Note: the PDK is modified. The flow below ran on IHP SG13G2 with a modified .lib file, in which the cells' delays, pin capacitances and power were randomly rescaled. The results are therefore not those of the original IHP SG13G2. The other PDK files (.lef, .gds, wire RC) are unchanged.

--- config.mk ---
export PLATFORM = ihp-sg13g2
export DESIGN_NAME = axi_lite_image_master
export DESIGN_NICKNAME = d
export VERILOG_FILES = /design/src/rtl/axi_lite_image_master.sv
export SDC_FILE = /design/constraint.sdc
export NUM_CORES = 1
export LEC_CHECK = 0
export BUFFER_PORTS_ARGS = -buffer_cell sg13g2_buf_4
export CAP_MARGIN = 15
export CORE_UTILIZATION = 40
export DETAILED_ROUTE_END_ITERATION = 8
export LIB_FILES = /design/modified/sg13g2_stdcell_typ_1p20V_25C.lib
export PLACE_DENSITY = 0.67
export SYNTH_ARGS = -nofsm -noshare
export SYNTH_HDL_FRONTEND = slang
export SYNTH_SLANG_ARGS = --single-unit
--- constraint.sdc ---
create_clock -name ACLK -period 1.8 [get_ports ACLK]
set_input_delay 0.18 -clock ACLK [delete_from_list [all_inputs] [get_ports ACLK]]
set_output_delay 0.18 -clock ACLK [all_outputs]
set_load 0.02 [all_outputs]
--- src/rtl/axi_lite_image_master.sv ---
`default_nettype none
// ============================================================================
//  Module   : axi_lite_image_master
//  Purpose  : AXI4-Lite master that streams one image from a local pixel RAM
//             into the SNN coprocessor register file, triggers it, polls the
//             status register for the ready bit and then clears the trigger.
//  Revision : 1.0 - initial release
// ============================================================================
module axi_lite_image_master #(
  parameter int IMAGE_SIZE      = 256,
  parameter int IMAGE_SIZE_BITS = $clog2(IMAGE_SIZE),
  parameter int PIXEL_BITS      = 8,
  parameter int ADDR_STRIDE     = 1,
  parameter int POLL_GAP        = 16,
  parameter int POLL_MAX        = 65535
) (
  input  logic                       ACLK,
  input  logic                       ARESETN,
  input  logic                       START,
  output logic                       BUSY,
  output logic                       DONE,
  output logic                       ERROR,
  output logic [7:0]                 DIGIT,
  output logic [IMAGE_SIZE_BITS-1:0] PIX_RADDR,
  input  logic [PIXEL_BITS-1:0]      PIX_RDATA,
  output logic [31:0]                AWADDR,
  output logic [2:0]                 AWPROT,
  output logic                       AWVALID,
  input  logic                       AWREADY,
  output logic [31:0]                WDATA,
  output logic [3:0]                 WSTRB,
  output logic                       WVALID,
  input  logic                       WREADY,
  input  logic [1:0]                 BRESP,
  input  logic                       BVALID,
  output logic                       BREADY,
  output logic [31:0]                ARADDR,
  output logic [2:0]                 ARPROT,
  output logic                       ARVALID,
  input  logic                       ARREADY,
  input  logic [31:0]                RDATA,
  input  logic [1:0]                 RRESP,
  input  logic                       RVALID,
  output logic                       RREADY
);

  localparam int POLL_BITS = $clog2(POLL_MAX + 1);
  localparam int GAP_BITS  = (POLL_GAP > 1) ? $clog2(POLL_GAP) : 1;

  localparam logic [POLL_BITS-1:0]       POLL_LIMIT = POLL_BITS'(POLL_MAX);
  localparam logic [GAP_BITS-1:0]        GAP_LAST   = GAP_BITS'((POLL_GAP > 0) ? POLL_GAP - 1 : 0);
  localparam logic [IMAGE_SIZE_BITS-1:0] LAST_IDX   = IMAGE_SIZE_BITS'(IMAGE_SIZE - 1);
  localparam logic [31:0]                STRIDE     = 32'(ADDR_STRIDE);
  localparam logic [31:0]                TRIG_ADDR  = 32'(IMAGE_SIZE * ADDR_STRIDE);

  typedef enum logic [3:0] {
    S_IDLE, S_FETCH, S_WR, S_WRESP, S_TRIG, S_TRESP,
    S_GAP, S_RADDR, S_RDATA_S, S_CLR, S_CRESP, S_FIN
  } state_t;

  state_t                     state, state_n;
  logic                       fetch_wait, fetch_wait_n;
  logic [POLL_BITS-1:0]       poll_cnt, poll_n;
  logic [GAP_BITS-1:0]        gap_cnt, gap_n;
  logic [IMAGE_SIZE_BITS-1:0] idx_n;
  logic                       busy_n, done_n, error_n;
  logic [7:0]                 digit_n;
  logic [31:0]                awaddr_n, wdata_n;
  logic [3:0]                 wstrb_n;
  logic                       awvalid_n, wvalid_n, bready_n, arvalid_n, rready_n;
  logic                       start_clr;

  // Only the ready flag and digit byte of the status word carry meaning.
  logic unused_rdata;
  assign unused_rdata = ^{RDATA[30:8], 1'b0};

  // Protection bits and the status register address never change.
  assign AWPROT = 3'b000;
  assign ARPROT = 3'b000;
  assign ARADDR = 32'd0;

  // Register every output and FSM variable; reset drops any open handshake.
  always_ff @(posedge ACLK) begin
    if (!ARESETN) begin
      state      <= S_IDLE;
      fetch_wait <= 1'b0;
      poll_cnt   <= '0;
      gap_cnt    <= '0;
      PIX_RADDR  <= '0;
      BUSY       <= 1'b0;
      DONE       <= 1'b0;
      ERROR      <= 1'b0;
      DIGIT      <= 8'd0;
      AWADDR     <= 32'd0;
      WDATA      <= 32'd0;
      WSTRB      <= 4'd0;
      AWVALID    <= 1'b0;
      WVALID     <= 1'b0;
      BREADY     <= 1'b0;
      ARVALID    <= 1'b0;
      RREADY     <= 1'b0;
    end else begin
      state      <= state_n;
      fetch_wait <= fetch_wait_n;
      poll_cnt   <= poll_n;
      gap_cnt    <= gap_n;
      PIX_RADDR  <= idx_n;
      BUSY       <= busy_n;
      DONE       <= done_n;
      ERROR      <= error_n;
      DIGIT      <= digit_n;
      AWADDR     <= awaddr_n;
      WDATA      <= wdata_n;
      WSTRB      <= wstrb_n;
      AWVALID    <= awvalid_n;
      WVALID     <= wvalid_n;
      BREADY     <= bready_n;
      ARVALID    <= arvalid_n;
      RREADY     <= rready_n;
    end
  end

  // Next-state and next-output decode; PIX_RADDR doubles as the pixel index.
  always_comb begin
    state_n      = state;
    fetch_wait_n = fetch_wait;
    poll_n       = poll_cnt;
    gap_n        = gap_cnt;
    idx_n        = PIX_RADDR;
    busy_n       = BUSY;
    done_n       = 1'b0;
    error_n      = ERROR;
    digit_n      = DIGIT;
    awaddr_n     = AWADDR;
    wdata_n      = WDATA;
    wstrb_n      = WSTRB;
    awvalid_n    = AWVALID;
    wvalid_n     = WVALID;
    bready_n     = BREADY;
    arvalid_n    = ARVALID;
    rready_n     = RREADY;
    start_clr    = 1'b0;

    case (state)
      S_IDLE: begin
        if (START) begin
          busy_n       = 1'b1;
          error_n      = 1'b0;
          idx_n        = '0;
          fetch_wait_n = 1'b0;
          state_n      = S_FETCH;
        end
      end
      S_FETCH: begin
        // First cycle lets the RAM register the address, second captures data.
        if (!fetch_wait) begin
          fetch_wait_n = 1'b1;
        end else begin
          fetch_wait_n = 1'b0;
          awaddr_n     = 32'(PIX_RADDR) * STRIDE;
          wdata_n      = 32'(PIX_RDATA);
          wstrb_n      = 4'b0001;
          awvalid_n    = 1'b1;
          wvalid_n     = 1'b1;
          state_n      = S_WR;
        end
      end
      S_WR, S_TRIG, S_CLR: begin
        if (AWVALID && AWREADY) awvalid_n = 1'b0;
        if (WVALID && WREADY)   wvalid_n  = 1'b0;
        if (!awvalid_n && !wvalid_n) begin
          bready_n = 1'b1;
          state_n  = (state == S_WR)   ? S_WRESP :
                     (state == S_TRIG) ? S_TRESP : S_CRESP;
        end
      end
      S_WRESP, S_TRESP, S_CRESP: begin
        if (BVALID && BREADY) begin
          bready_n = 1'b0;
          if (BRESP != 2'b00) begin
            error_n = 1'b1;
            state_n = S_FIN;
          end else if (state == S_WRESP) begin
            if (PIX_RADDR == LAST_IDX) begin
              awaddr_n  = TRIG_ADDR;
              wdata_n   = 32'd1;
              wstrb_n   = 4'b1111;
              awvalid_n = 1'b1;
              wvalid_n  = 1'b1;
              state_n   = S_TRIG;
            end else begin
              idx_n   = PIX_RADDR + 1'b1;
              state_n = S_FETCH;
            end
          end else if (state == S_TRESP) begin
            poll_n    = '0;
            arvalid_n = 1'b1;
            state_n   = S_RADDR;
          end else begin
            state_n = S_FIN;
          end
        end
      end
      S_RADDR: begin
        if (ARVALID && ARREADY) begin
          arvalid_n = 1'b0;
          rready_n  = 1'b1;
          state_n   = S_RDATA_S;
        end
      end
      S_RDATA_S: begin
        if (RVALID && RREADY) begin
          rready_n = 1'b0;
          poll_n   = poll_cnt + 1'b1;
          if (RRESP != 2'b00) begin
            error_n   = 1'b1;
            start_clr = 1'b1;
          end else if (RDATA[31]) begin
            digit_n   = RDATA[7:0];
            start_clr = 1'b1;
          end else if (poll_n == POLL_LIMIT) begin
            error_n   = 1'b1;
            start_clr = 1'b1;
          end else begin
            gap_n   = '0;
            state_n = S_GAP;
          end
        end
      end
      S_GAP: begin
        if (gap_cnt == GAP_LAST) begin
          arvalid_n = 1'b1;
          state_n   = S_RADDR;
        end else begin
          gap_n = gap_cnt + 1'b1;
        end
      end
      S_FIN: begin
        done_n  = 1'b1;
        busy_n  = 1'b0;
        state_n = S_IDLE;
      end
      default: state_n = S_IDLE;
    endcase

    // The trigger-clear write follows every poll outcome.
    if (start_clr) begin
      awaddr_n  = TRIG_ADDR;
      wdata_n   = 32'd0;
      wstrb_n   = 4'b1111;
      awvalid_n = 1'b1;
      wvalid_n  = 1'b1;
      state_n   = S_CLR;
    end
  end

endmodule
`default_nettype wire

--- ihp-sg13g2_excerpts/config.mk ---
# From ihp-sg13g2/config.mk (excerpt)
# The design's config.mk overrides what is set with ?=.
export DONT_USE_CELLS += \
sg13g2_lgcp_1 \
sg13g2_sighold \
sg13g2_slgcp_1 \
sg13g2_dfrbp_2
export IO_PLACER_V ?= Metal2
export IO_PLACER_H ?= Metal3
export CORE_MARGIN ?= 17.5
export PLACE_DENSITY ?= 0.65
export MIN_ROUTING_LAYER    ?= Metal2
export MAX_ROUTING_LAYER    ?= Metal5
--- ihp-sg13g2_excerpts/tech.lef ---
# From ihp-sg13g2/lef/sg13g2_tech.lef (excerpt)
LAYER Metal1
  TYPE ROUTING ;
  DIRECTION HORIZONTAL ;
  PITCH 0.42 ;
  WIDTH 0.16 ;
END Metal1
LAYER Metal2
  TYPE ROUTING ;
  DIRECTION VERTICAL ;
  PITCH 0.48 ;
  WIDTH 0.20 ;
END Metal2
LAYER Metal3
  TYPE ROUTING ;
  DIRECTION HORIZONTAL ;
  PITCH 0.42 ;
  WIDTH 0.20 ;
END Metal3
LAYER Metal4
  TYPE ROUTING ;
  DIRECTION VERTICAL ;
  PITCH 0.48 ;
  WIDTH 0.20 ;
END Metal4
LAYER Metal5
  TYPE ROUTING ;
  DIRECTION HORIZONTAL ;
  PITCH 0.42 ;
  WIDTH 0.20 ;
END Metal5
# From ihp-sg13g2/lef/sg13g2_stdcell.lef (excerpt)
SITE CoreSite
  CLASS CORE ;
  SIZE 0.48 BY 3.78 ;
END CoreSite
--- ihp-sg13g2_excerpts/setRC.tcl ---
# From ihp-sg13g2/setRC.tcl (excerpt)
# Resistance in kohm and capacitance in pF, per um of wire. Final timing uses extracted values instead.
set_layer_rc -layer Metal2 -resistance 2.53519E-03 -capacitance 1.69121E-04
set_layer_rc -layer Metal3 -resistance 1.54329E-03 -capacitance 1.82832E-04
set_layer_rc -layer Metal4 -resistance 6.31424E-04 -capacitance 1.66454E-04
set_layer_rc -layer Metal5 -resistance 6.84051E-04 -capacitance 8.57431E-05
set_wire_rc -signal -resistance 2.07259E-03 -capacitance 1.73072E-04
set_wire_rc -clock -resistance 2.48603E-03 -capacitance 1.44812E-04
--- ihp-sg13g2_excerpts/modified/cells.lib ---
/* Modified .lib (not the original IHP SG13G2 values) */
/* An excerpt, not the whole library; the values are the modified ones that the flow read. Cells:
   for some kinds of gate, the type with the most total area after synthesis (run 1). It also covers
   part of the worst setup path after layout (run 1). Some of that path's arcs have their delay
   table, with only the index points near the path's slews and loads. Of an arc's conditions, only
   those that set its delay on the path are kept. Further tables are examples, with their first few
   index points only. Everything else is left out. */
/* /design/modified/sg13g2_stdcell_typ_1p20V_25C.lib (modified) */
library (sg13g2_stdcell_typ_1p20V_25C) {
  delay_model : table_lookup;
  capacitive_load_unit (1,pf);
  leakage_power_unit : "1pW";
  time_unit : "1ns";
  voltage_unit : "1V";
  nom_voltage : 1.2;
  power_lut_template (POWER_7x7ds1) {
    variable_1 : input_transition_time;
    variable_2 : total_output_net_capacitance;
  }
  lu_table_template (TIMING_DELAY_7x7ds1) {
    variable_1 : input_net_transition;
    variable_2 : total_output_net_capacitance;
  }
  power_lut_template (passive_POWER_7x1ds1) {
    variable_1 : input_transition_time;
  }
  cell (sg13g2_a21oi_1) {
    area : 9.072;
    cell_leakage_power : 248.415;
    pin (Y) {
      direction : "output";
      function : "!((A1*A2)+B1)";
    }
    pin (A1) {
      direction : "input";
      capacitance : 0.0022303;
    }
    pin (A2) {
      direction : "input";
      capacitance : 0.00225662;
    }
    pin (B1) {
      direction : "input";
      capacitance : 0.00212993;
    }
  }
  cell (sg13g2_a221oi_1) {
    area : 14.5152;
    pin (Y) {
      direction : "output";
      function : "!((A1*A2)+(B1*B2)+C1)";
      timing () {
        related_pin : "A2";
        timing_sense : negative_unate;
        timing_type : combinational;
        when : "(A1 * B1 * !B2 * !C1)";
        cell_rise (TIMING_DELAY_7x7ds1) {
          index_1 ("0.0186, 0.0966");
          index_2 ("0.001, 0.0234, 0.039");
          values ( \
            "0.148276, 0.397849, 0.569386", \
            "0.18611, 0.437254, 0.60905" \
          );
        }
      }
    }
    pin (A1) {
      direction : "input";
      capacitance : 0.00219525;
    }
    pin (A2) {
      direction : "input";
      capacitance : 0.00222183;
    }
    pin (B1) {
      direction : "input";
      capacitance : 0.00216415;
    }
    pin (B2) {
      direction : "input";
      capacitance : 0.00223524;
    }
    pin (C1) {
      direction : "input";
      capacitance : 0.00211337;
    }
  }
  cell (sg13g2_and2_1) {
    area : 9.072;
    cell_leakage_power : 188.526;
    pin (X) {
      direction : "output";
      function : "(A*B)";
      timing () {
        related_pin : "A";
        timing_sense : positive_unate;
        timing_type : combinational;
        cell_rise (TIMING_DELAY_7x7ds1) {
          index_1 ("0.0186, 0.0966");
          index_2 ("0.001, 0.0234");
          values ( \
            "0.0510491, 0.104013", \
            "0.0758351, 0.129549" \
          );
        }
      }
    }
    pin (A) {
      direction : "input";
      capacitance : 0.00221203;
    }
    pin (B) {
      direction : "input";
      capacitance : 0.00220642;
    }
  }
  cell (sg13g2_buf_1) {
    area : 7.2576;
    cell_leakage_power : 189.745;
    pin (X) {
      direction : "output";
      function : "A";
      timing () {
        related_pin : "A";
        timing_sense : positive_unate;
        timing_type : combinational;
        cell_fall (TIMING_DELAY_7x7ds1) {
          index_1 ("0.0186, 0.0966, 0.174");
          index_2 ("0.001, 0.0234, 0.039, 0.0648");
          values ( \
            "0.06113, 0.125154, 0.165618, 0.232195", \
            "0.0991583, 0.164878, 0.205419, 0.272049", \
            "0.122288, 0.189618, 0.230286, 0.297093" \
          );
        }
      }
      internal_power () {
        related_pin : "A";
        rise_power (POWER_7x7ds1) {
          index_1 ("0.0186, 0.0966, 0.174");
          index_2 ("0.001, 0.0234");
          values ( \
            "0.00822876, 0.00881916", \
            "0.00783799, 0.00832192", \
            "0.0078927, 0.0082477" \
          );
        }
      }
    }
    pin (A) {
      direction : "input";
      capacitance : 0.00196915;
    }
  }
  cell (sg13g2_dfrbpq_1) {
    area : 48.9888;
    cell_leakage_power : 561.568;
    pin (Q) {
      direction : "output";
      function : "IQ";
      timing () {
        related_pin : "CLK";
        timing_sense : non_unate;
        timing_type : rising_edge;
        cell_fall (TIMING_DELAY_7x7ds1) {
          index_1 ("0.0186, 0.0966, 0.174");
          index_2 ("0.0234, 0.039");
          values ( \
            "0.188206, 0.219358", \
            "0.222168, 0.253443", \
            "0.244896, 0.276137" \
          );
        }
      }
    }
    pin (CLK) {
      direction : "input";
      capacitance : 0.00182799;
      internal_power () {
        rise_power (passive_POWER_7x1ds1) {
          index_1 ("0.0186, 0.0966");
          values ( \
            "0.0174539, 0.0168436" \
          );
        }
      }
    }
    pin (D) {
      direction : "input";
      capacitance : 0.000936949;
    }
    pin (RESET_B) {
      direction : "input";
      capacitance : 0.0033572;
    }
    ff (IQ,IQN) {
      clear : "RESET_B'";
      clocked_on : "CLK";
      next_state : "D";
    }
  }
  cell (sg13g2_inv_1) {
    area : 5.4432;
    cell_leakage_power : 126.006;
    pin (Y) {
      direction : "output";
      function : "!(A)";
      timing () {
        related_pin : "A";
        timing_sense : negative_unate;
        timing_type : combinational;
        cell_rise (TIMING_DELAY_7x7ds1) {
          index_1 ("0.0186, 0.0966");
          index_2 ("0.001, 0.0234, 0.039");
          values ( \
            "0.01748, 0.0721624, 0.108916", \
            "0.0338584, 0.108272, 0.146491" \
          );
        }
      }
    }
    pin (A) {
      direction : "input";
      capacitance : 0.00240866;
    }
  }
  cell (sg13g2_nand2_1) {
    area : 7.2576;
    cell_leakage_power : 181.178;
    pin (Y) {
      direction : "output";
      function : "!(A*B)";
      timing () {
        related_pin : "B";
        timing_sense : negative_unate;
        timing_type : combinational;
        cell_fall (TIMING_DELAY_7x7ds1) {
          index_1 ("0.0966, 0.174, 0.3294, 0.6408");
          index_2 ("0.0234, 0.039, 0.0648");
          values ( \
            "0.122144, 0.169851, 0.247935", \
            "0.145306, 0.195361, 0.274517", \
            "0.183214, 0.239534, 0.324261", \
            "0.242198, 0.311574, 0.409435" \
          );
        }
      }
    }
    pin (A) {
      direction : "input";
      capacitance : 0.00199129;
    }
    pin (B) {
      direction : "input";
      capacitance : 0.0020549;
    }
  }
  cell (sg13g2_nor2_1) {
    area : 7.2576;
    cell_leakage_power : 190.724;
    pin (Y) {
      direction : "output";
      function : "!(A+B)";
      timing () {
        related_pin : "B";
        timing_sense : negative_unate;
        timing_type : combinational;
        cell_rise (TIMING_DELAY_7x7ds1) {
          index_1 ("0.0966, 0.174, 0.3294");
          index_2 ("0.001, 0.0234");
          values ( \
            "0.0565688, 0.197092", \
            "0.068554, 0.229356", \
            "0.0849105, 0.28602" \
          );
        }
      }
    }
    pin (A) {
      direction : "input";
      capacitance : 0.00206766;
    }
    pin (B) {
      direction : "input";
      capacitance : 0.00198496;
    }
  }
  cell (sg13g2_o21ai_1) {
    area : 9.072;
    cell_leakage_power : 159.566;
    pin (Y) {
      direction : "output";
      function : "!((A1+A2)*B1)";
      timing () {
        related_pin : "A1";
        timing_sense : negative_unate;
        timing_type : combinational;
        cell_rise (TIMING_DELAY_7x7ds1) {
          index_1 ("0.0186, 0.0966");
          index_2 ("0.001, 0.0234, 0.039");
          values ( \
            "0.0601573, 0.201264, 0.297886", \
            "0.0858135, 0.230429, 0.327305" \
          );
        }
      }
      internal_power () {
        related_pin : "B1";
        rise_power (POWER_7x7ds1) {
          index_1 ("0.0186, 0.0966");
          index_2 ("0.001, 0.0234, 0.039");
          values ( \
            "0.00267552, 0.00348686, 0.00347482", \
            "0.00243322, 0.00311398, 0.00317555" \
          );
        }
      }
    }
    pin (A1) {
      direction : "input";
      capacitance : 0.0028321;
    }
    pin (A2) {
      direction : "input";
      capacitance : 0.0028061;
    }
    pin (B1) {
      direction : "input";
      capacitance : 0.00269609;
    }
  }
  cell (sg13g2_or2_1) {
    area : 9.072;
    cell_leakage_power : 193.024;
    pin (X) {
      direction : "output";
      function : "(A+B)";
      timing () {
        related_pin : "A";
        timing_sense : positive_unate;
        timing_type : combinational;
        cell_fall (TIMING_DELAY_7x7ds1) {
          index_1 ("0.0186, 0.0966, 0.174, 0.3294");
          index_2 ("0.001, 0.0234");
          values ( \
            "0.0686189, 0.116458", \
            "0.0903451, 0.138793", \
            "0.10552, 0.155214", \
            "0.127528, 0.17975" \
          );
        }
      }
    }
    pin (A) {
      direction : "input";
      capacitance : 0.0017775;
    }
    pin (B) {
      direction : "input";
      capacitance : 0.00165393;
    }
  }
  cell (sg13g2_tiehi) {
    area : 7.2576;
    cell_leakage_power : 80.7119;
    pin (L_HI) {
      direction : "output";
      function : "1";
    }
  }
  cell (sg13g2_xnor2_1) {
    area : 14.5152;
    cell_leakage_power : 225.93;
    pin (Y) {
      direction : "output";
      function : "!(A^B)";
      timing () {
        related_pin : "A";
        timing_sense : non_unate;
        timing_type : combinational;
        cell_rise (TIMING_DELAY_7x7ds1) {
          index_1 ("0.0186, 0.0966, 0.174");
          index_2 ("0.001, 0.0234, 0.039");
          values ( \
            "0.041885, 0.14354, 0.212787", \
            "0.0630921, 0.168309, 0.237837", \
            "0.0762663, 0.189703, 0.259831" \
          );
        }
      }
    }
    pin (A) {
      direction : "input";
      capacitance : 0.00382282;
    }
    pin (B) {
      direction : "input";
      capacitance : 0.00346005;
    }
  }
}
Results with the modified .lib:
**Use of the excerpt's cells after synthesis (run 1)**

Cells by type:

| cell type | number | area of all instances (um^2) |
|---|---|---|
| dfrbpq_1 | 67 | 3282.2 |
| buf_1 | 110 | 798.3 |
| o21ai_1 | 53 | 480.8 |
| nor2_1 | 62 | 450.0 |
| a21oi_1 | 46 | 417.3 |
| nand2_1 | 35 | 254.0 |
| inv_1 | 25 | 136.1 |
| a221oi_1 | 9 | 130.6 |
| and2_1 | 11 | 99.8 |
| or2_1 | 7 | 63.5 |
| xnor2_1 | 3 | 43.5 |
| tiehi | 1 | 7.3 |
| other types (21) | 136 | 1541.1 |
| all cells | 565 | 7704.7 |

**Worst setup path after layout (run 1), arc by arc**

Loads are pin plus wire capacitance. Wire resistance can move a delay away from a plain table lookup.

- Path type: register -> register
- Clock arrival at the launching flip-flop: 0.3747 ns

Arcs:

| cell type | arc | edge in and out | input wire delay (ns) | slew at the input (ns) | fanout | load capacitance (pF) | cell delay (ns) | output arrival (ns) |
|---|---|---|---|---|---|---|---|---|
| dfrbpq_1 | CLK -> Q | rise -> fall | 0.0000 | 0.0406 | 7 | 0.0251 | 0.2009 | 0.5756 |
| buf_1 | A -> X | fall -> fall | 0.0004 | 0.0744 | 4 | 0.0125 | 0.1218 | 0.6978 |
| nor2b_1 | A -> Y | fall -> rise | 0.0001 | 0.0559 | 7 | 0.0308 | 0.2206 | 0.9184 |
| nand2_1 | B -> Y | rise -> fall | 0.0003 | 0.2563 | 6 | 0.0262 | 0.1747 | 1.0934 |
| or2_1 | A -> X | fall -> fall | 0.0001 | 0.1329 | 2 | 0.0073 | 0.1112 | 1.2047 |
| buf_1 | A -> X | fall -> fall | 0.0000 | 0.0299 | 8 | 0.0443 | 0.1845 | 1.3892 |
| nor2_1 | B -> Y | fall -> rise | 0.0006 | 0.1642 | 4 | 0.0173 | 0.1824 | 1.5722 |
| nand2b_1 | B -> Y | rise -> fall | 0.0001 | 0.1705 | 1 | 0.0046 | 0.0699 | 1.6422 |
| a221oi_1 | A2 -> Y | fall -> rise | 0.0000 | 0.0415 | 1 | 0.0039 | 0.1916 | 1.8338 |

- Arrival: 1.8339 ns
- Required time: 2.0345 ns
- Slack: 0.2006 ns

Results with the modified .lib:
==> results of run 1 <==
[worst paths after layout]
check	endpoint	depth (start not counted)	start
worst max-delay path	poll_cnt[13]	8	state[2]
worst min-delay path	WDATA[4]	3	PIX_RDATA[4]
worst max register to register	poll_cnt[13]	8	state[2]
worst min register to register	ERROR	2	ERROR
[cell families (layout without fill, tap and decap cells)]
logic type                count (synthesis)  in the layout  synth area share
and+or+nand+nor                         193            193             0.219
buffers and inverters                   154            177             0.158
AOI/OAI and AO/OA                       145            145             0.188
DFF                                      67             67             0.426
xor gates and xnor gates                  4              4           0.00754
other                                     2            152           0.00188
[layer usage]
| layer | vias to the layer above | track usage | part of all wire | routed length [um] |
|---|---|---|---|---|
| Metal5 | - | 0 | 0 | 0 |
| Metal4 | 0 | 0.00194 | 0.032 | 551 |
| Metal3 | 99 | 0.121 | 0.46 | 7770 |
| Metal2 | 1769 | 0.195 | 0.51 | 8690 |
| Metal1 | 2077 | - | - | - |
[stage by stage]
| stage | total power (W) | cell area (um^2) | hold slack [ps] |
|---|---|---|---|
| after global routing | 0.00644 | 9740 | 6.39 |
| after CTS | 0.00622 | 9700 | 1.57 |
| after floorplan | 0.00458 | 8790 | 254 |
| final | 0.00622 | 9740 | 26.8 |
| after detailed placement | 0.00477 | 9040 | 259 |
| after global placement | 0.00475 | 9040 | 261 |
[placed cells by master, fill, tap and decap left out, drive strengths merged]
| cell | netlist | layout |
|---|---|---|
| buf | 129 | 139 |
| tielo | 1 | 85 |
| dfrbpq | 67 | 67 |
| tiehi | 1 | 67 |
| nor2 | 64 | 64 |
| o21ai | 53 | 53 |
| a21oi | 48 | 48 |
| nand2 | 35 | 35 |
| a22oi | 29 | 29 |
| inv | 25 | 25 |
| nand3 | 13 | 13 |
| dlygate4sd3 | 0 | 13 |
| nand4 | 12 | 12 |
| nor2b | 12 | 12 |
| and2 | 11 | 11 |
| nor3 | 10 | 10 |
| nand3b | 9 | 9 |
| a221oi | 9 | 9 |
| nand2b | 8 | 8 |
| or2 | 7 | 7 |
| nor4 | 7 | 7 |
| a21o | 6 | 6 |
| xnor2 | 3 | 3 |
| and3 | 2 | 2 |
| and4 | 2 | 2 |
| xor2 | 1 | 1 |
| or4 | 1 | 1 |
[cell type report]
class / count / area (um^2) / share of cell area
Clock buffer: 30 / 486 / 0.0499
Inverter: 25 / 136 / 0.0140
Multi-Input combinational cell: 342 / 3190 / 0.328
Sequential cell: 67 / 3280 / 0.337
Tie cell: 152 / 1100 / 0.113
Timing Repair Buffer: 122 / 1540 / 0.158
[power by group]
| part | total (W) | switching (W) | internal, W |
|---|---|---|---|
| logic | 0.00127 | 0.000618 | 0.000647 |
| registers | 0.00352 | 0.0000627 | 0.00345 |
| clock network | 0.00144 | 0.000359 | 0.00108 |
| total | 0.00622 | 0.00104 | 0.00518 |
[sequential cells by signal (all words and copies together), names as in the netlist, 4 cells and up]
name,cells
state,4
poll_cnt,16
DIGIT,8
PIX_RADDR,8
AWADDR,9
gap_cnt,4
WDATA,8
[worst max-delay path, cell delays in order (launching register included)]
cell and delay (ps):
dfrbpq_1 200, buf_1 120, nor2b_1 220, nand2_1 170, or2_1 110, buf_1 180
nor2_1 180, nand2b_1 70, a221oi_1 190
==> results by group, run 1 <==
Outcome
  – Status: finished with violations
  – Failing checks: fanout limit

Synthesis
  – Yosys reg bits: 67
  – Seq/Total Area, Yosys: 0.426
  – Syn avg cell area: between 10 and 15 um^2
  – Post-synth top area share: 0.426
  – Syn Inst Count: 565
  – Netlist area before placement: around 0.0077 mm^2
  – Cell taking the most area after synthesis: dfrbpq_1
  – Synth warn: 1
  – Post-synth top cells: buf_1 (110), dfrbpq_1 (67), nor2_1 (62)
  – Synth area leaders: dfrbpq_1 (43%), buf_1 (10%), o21ai_1 (6.2%)
  – Synth Flop Type: dfrbpq_1
  – Post-synth cell types: 33
  – Top-count cell post-synth: buf_1

Detailed routing
  – WL/cell: 23.1 um
  – Vias per cell: about 5.3
  – Via Count: approximately 4000
  – First-pass iteration count of the detailed router: 4
  – Iteration-0 DRC Markers: around 320
  – DRC Markers: 0
  – Routed WL: approximately 17 mm
  – Post-route ant nets: 0

Timing
  – Least-Margin Pin Slew: 326 ps
  – Slew HR: 0.870
  – RSZ-0062 raised after global routing: no
  – Max-fanout violation count: 1
  – Fin crit share: 0.889
  – Setup ws final: between 200 and 250 ps
  – Post-layout min period: around 1600 ps
  – Final setup violating endpoints: 0
  – Fmax: about 0.63 GHz
  – Setup TNS Final: 0 ps
  – Slew Limit Fails: 0
  – Fin. Hold Viols: 0
  – Fin Clk Skew: slightly below 7 ps

Clock network
  – CTS Sinks: between 60 and 70
  – CTS max path bufs: 2
  – Hold Buf Count CTS: 11
  – Clk slew on worst S/H paths: 40 ps
  – Clk Latency, worst-skew pair: approximately 370 ps
  – Num CTS Buffers: 17
  – Setup repair bufs after CTS: 0
  – CTS tree: built
  – H-tree depth: 4
  – Root Buffer: buf_4
  – CTS resizes: 0

Final layout
  – Non-filler instance count after layout: ~740
  – Fin util: 0.518
  – Filler cells: 1086
  – Diode count: 0
  – Final Net Count: 779
  – Layout area overhead: 26.3%
  – Layout cell share with drive strength beyond 1: 0.133

Floorplanning
  – I/O pin count: 182
  – Row count: 36
  – DIE AREA: 0.0302 mm^2
  – Die Wd: roughly 170 um
  – Starting Density: 0.410
  – Chip Height: 174 um
  – Tapcell Cnt: 0
  – Core box area: between 0.015 and 0.02 mm^2

Worst setup path
  – CP Launch Type: register
  – Worst R2R Setup Slack: between 200 and 250 ps
  – Required @ worst endpoint: 2030 ps
  – Critical path class: reg -> reg
  – Crit Path Max Fanout: 8
  – Crit. End Element: register
  – Arr. time, crit path: 1830 ps

Worst hold path
  – Worst hold-check path type: in -> reg

Power and ir drop
  – Pleak: roughly 890 nW
  – Pwr dens: between 600 and 700 mW/mm^2
  – Worst IR Drop VDD: between 7 and 8 mV

Placement
  – Post-DP HPWL: about 14 mm
  – Dpl cells: between 600 and 700
  – Pre-CTS setup slack: about 250 ps
  – GPL Wtd Cong: ~0.61
  – Port Buf Inserts: 73

Global route
  – Overall routing resource usage: 0.0772
  – First-pass GRT wire length: 26.8 mm
  – Grt total ovfl: 0
  – Vias in the first global route: 4040
  – Initial antenna violation count: 0
  – Largest net degree at the start of global routing: 17

Flow run
  – Max-cap violations: 0
Power figures use the tool's default switching activity.
==> run 2: changes to the inputs <==
RECOVER_POWER = 100   (was default)
Results with the modified .lib:
==> run 2 against run 1 <==
  * The run still ends with fanout limit unresolved
  * Critical path depth stayed put
  * Clock skew hardly changed
  * Combinational power is 7% lower
  * Critical path type unchanged
  * Core utilization is 1.8 points lower
  * Largest cell class unchanged
  * Flip-flop and latch count stayed put
  * Highest routed layer unchanged
==> results by group, run 2 (synthesis gave the netlist of run 1 again) <==
Outcome
  – Status: finished with violations
  – Failing checks: fanout limit

Detailed routing
  – First-pass iteration count of the detailed router: 4
  – Vias per cell: roughly 5.4
  – Iteration-0 DRC Markers: about 290
  – DRT Metal2 WL: 8.71 mm
  – WL/cell: 23.1 um
  – Via Count: between 3000 and 4000
  – DRC Markers: 0
  – Metal4 Wirelength: approximately 550 um
  – WL Metal3: 7.82 mm
  – Post-route ant nets: 0
  – Routed WL: about 17 mm

Floorplanning
  – Tapcell Cnt: 0
  – Starting Density: 0.410
  – Die Wd: about 170 um
  – Chip Height: 174 um
  – I/O pin count: around 180
  – Core box area: between 0.015 and 0.02 mm^2
  – DIE AREA: between 0.03 and 0.04 mm^2
  – Row count: 36

Power and ir drop
  – Pleak: 894 nW
  – Worst IR Drop VDD: about 7.6 mV
  – Sw power: roughly 0.0010 W
  – Logic pwr share: 0.193
  – Part of the power in registers: 0.572
  – Sw Share: 0.168
  – Int Pwr: just over 0.005 W
  – Pwr dens: roughly 650 mW/mm^2
  – Clock power share: 0.235

Worst setup path
  – Arr. time, crit path: ~1800 ps
  – CP Launch Type: register
  – Critical path class: reg -> reg
  – Capturing point of the worst reg2reg path: poll_cnt[13]
  – Reg-to-Reg Start: state[2]
  – Required @ worst endpoint: about 2000 ps
  – Crit Path Max Fanout: 8
  – R2R depth: 8
  – Worst R2R Setup Slack: roughly 190 ps
  – Crit. End Element: register

Timing
  – Fin crit share: 0.893
  – Hold Slack: 25.8 ps
  – Least-Margin Pin Slew: 384 ps
  – Slew HR: 0.847
  – Fin. Hold Viols: 0
  – Setup TNS Final: 0 ps
  – Max-fanout violation count: 1
  – RSZ-0062 raised after global routing: no
  – Fmax: 0.622 GHz
  – Slew Limit Fails: 0
  – Fin Clk Skew: roughly 6.7 ps
  – Final setup violating endpoints: 0
  – Post-layout min period: 1610 ps

Final layout
  – Most frequent cells in the layout: buf_1 (94), tielo (85), dfrbpq_1 (67), tiehi (67), nor2_1 (62)
  – Most common cell after layout, fill and taps aside: buf_1
  – Max reg flops: 16
  – Layout cell share with drive strength beyond 1: 0.0664
  – Layout area overhead: 21.9%
  – Diode count: 0
  – Register bank with the most flops: poll_cnt
  – Fin util: 0.499
  – Design area: ~0.0094 mm^2
  – Largest regs: poll_cnt (16), AWADDR (9)
  – Final Net Count: 779

Worst hold path
  – Worst hold endpoint: WDATA[4]
  – Hold_sp: PIX_RDATA[4]
  – Hold path depth: 3
  – Worst hold-check path type: in -> reg

Clock network
  – Clk Latency, worst-skew pair: between 300 and 400 ps
  – CTS Sinks: 67
  – Root Buffer: buf_4
  – Num CTS Buffers: 17
  – CTS max path bufs: 2
  – CTS tree: built
  – H-tree depth: 4
  – Clk slew on worst S/H paths: about 40 ps
  – CTS resizes: 0

Global route
  – Initial antenna violation count: 0
  – First-pass GRT wire length: between 20 and 30 mm
  – Largest net degree at the start of global routing: 17
  – Grt total ovfl: 0
  – Overall routing resource usage: 0.0772
  – Vias in the first global route: approximately 4000

Placement
  – DP Area: 0.00904 mm^2
  – GPL Wtd Cong: 0.611
  – Port Buf Inserts: 73
  – Post-DP HPWL: around 14 mm

Flow run
  – Max-cap violations: 0
[run 2: metrics by stage]
step | total power (W) | cells | setup slack (ps)
after floorplan | 0.00458 | 715 | 502
after global placement | 0.00475 | 695 | 318
after detailed placement | 0.00477 | 695 | 248
after CTS | 0.00622 | 736 | 217
after global routing | 0.00636 | 738 | 46.9
final | 0.00614 | 738 | 193
[run 2: final cells by class]
cell class              count  area (um^2)
tie cells                 152         1100
flip-flops and latches     67         3280
fillers                  1129         9420
clock buffers              30          486
inverters                  25          136
multi-input cells         342         3180
repair buffers            122         1200
[run 2: worst max-delay path, stage by stage, from the launching register on]
cell and delay, ps:
dfrbpq_1 200, buf_1 120, nor2b_1 220, nand2_1 170
or2_1 110, buf_1 180, nor2_1 190, nand2b_1 70
a221oi_1 190
[run 2: power groups by stage]
stage          Combinational, W  Clock, W  Sequential, W
6_report                0.00118   0.00144        0.00351
3_3_place_gp            0.00120         0        0.00355
5_1_grt                 0.00129   0.00155        0.00352
2_1_floorplan           0.00101         0        0.00357
3_5_place_dp            0.00121         0        0.00355
4_1_cts                 0.00124   0.00147        0.00351
[run 2: worst max-delay path by stage]
| stage | startpoint | end | slack [ps] |
|---|---|---|---|
| 2_1_floorplan | state[1] | PIX_RADDR[5] | 500 |
| 3_3_place_gp | state[2] | poll_cnt[13] | 320 |
| 3_5_place_dp | state[2] | poll_cnt[13] | 250 |
| 4_1_cts | state[2] | poll_cnt[13] | 220 |
| 5_1_grt | state[2] | poll_cnt[13] | 50 |
| 6_report | state[2] | poll_cnt[13] | 190 |
[run 2: metal layers]
layer,track usage,vias to the layer above,share of wire
Metal3,0.121,99,0.46
Metal4,0.00194,0,0.032
Metal2,0.195,1790,0.51
Metal5,0,-,0
Metal1,-,2072,-
[run 2: timing repair]
action | CTS | global route
hold buffers | 11 | 2
setup buffers | 0 | 0
hold endpoints to repair | 11 | 2
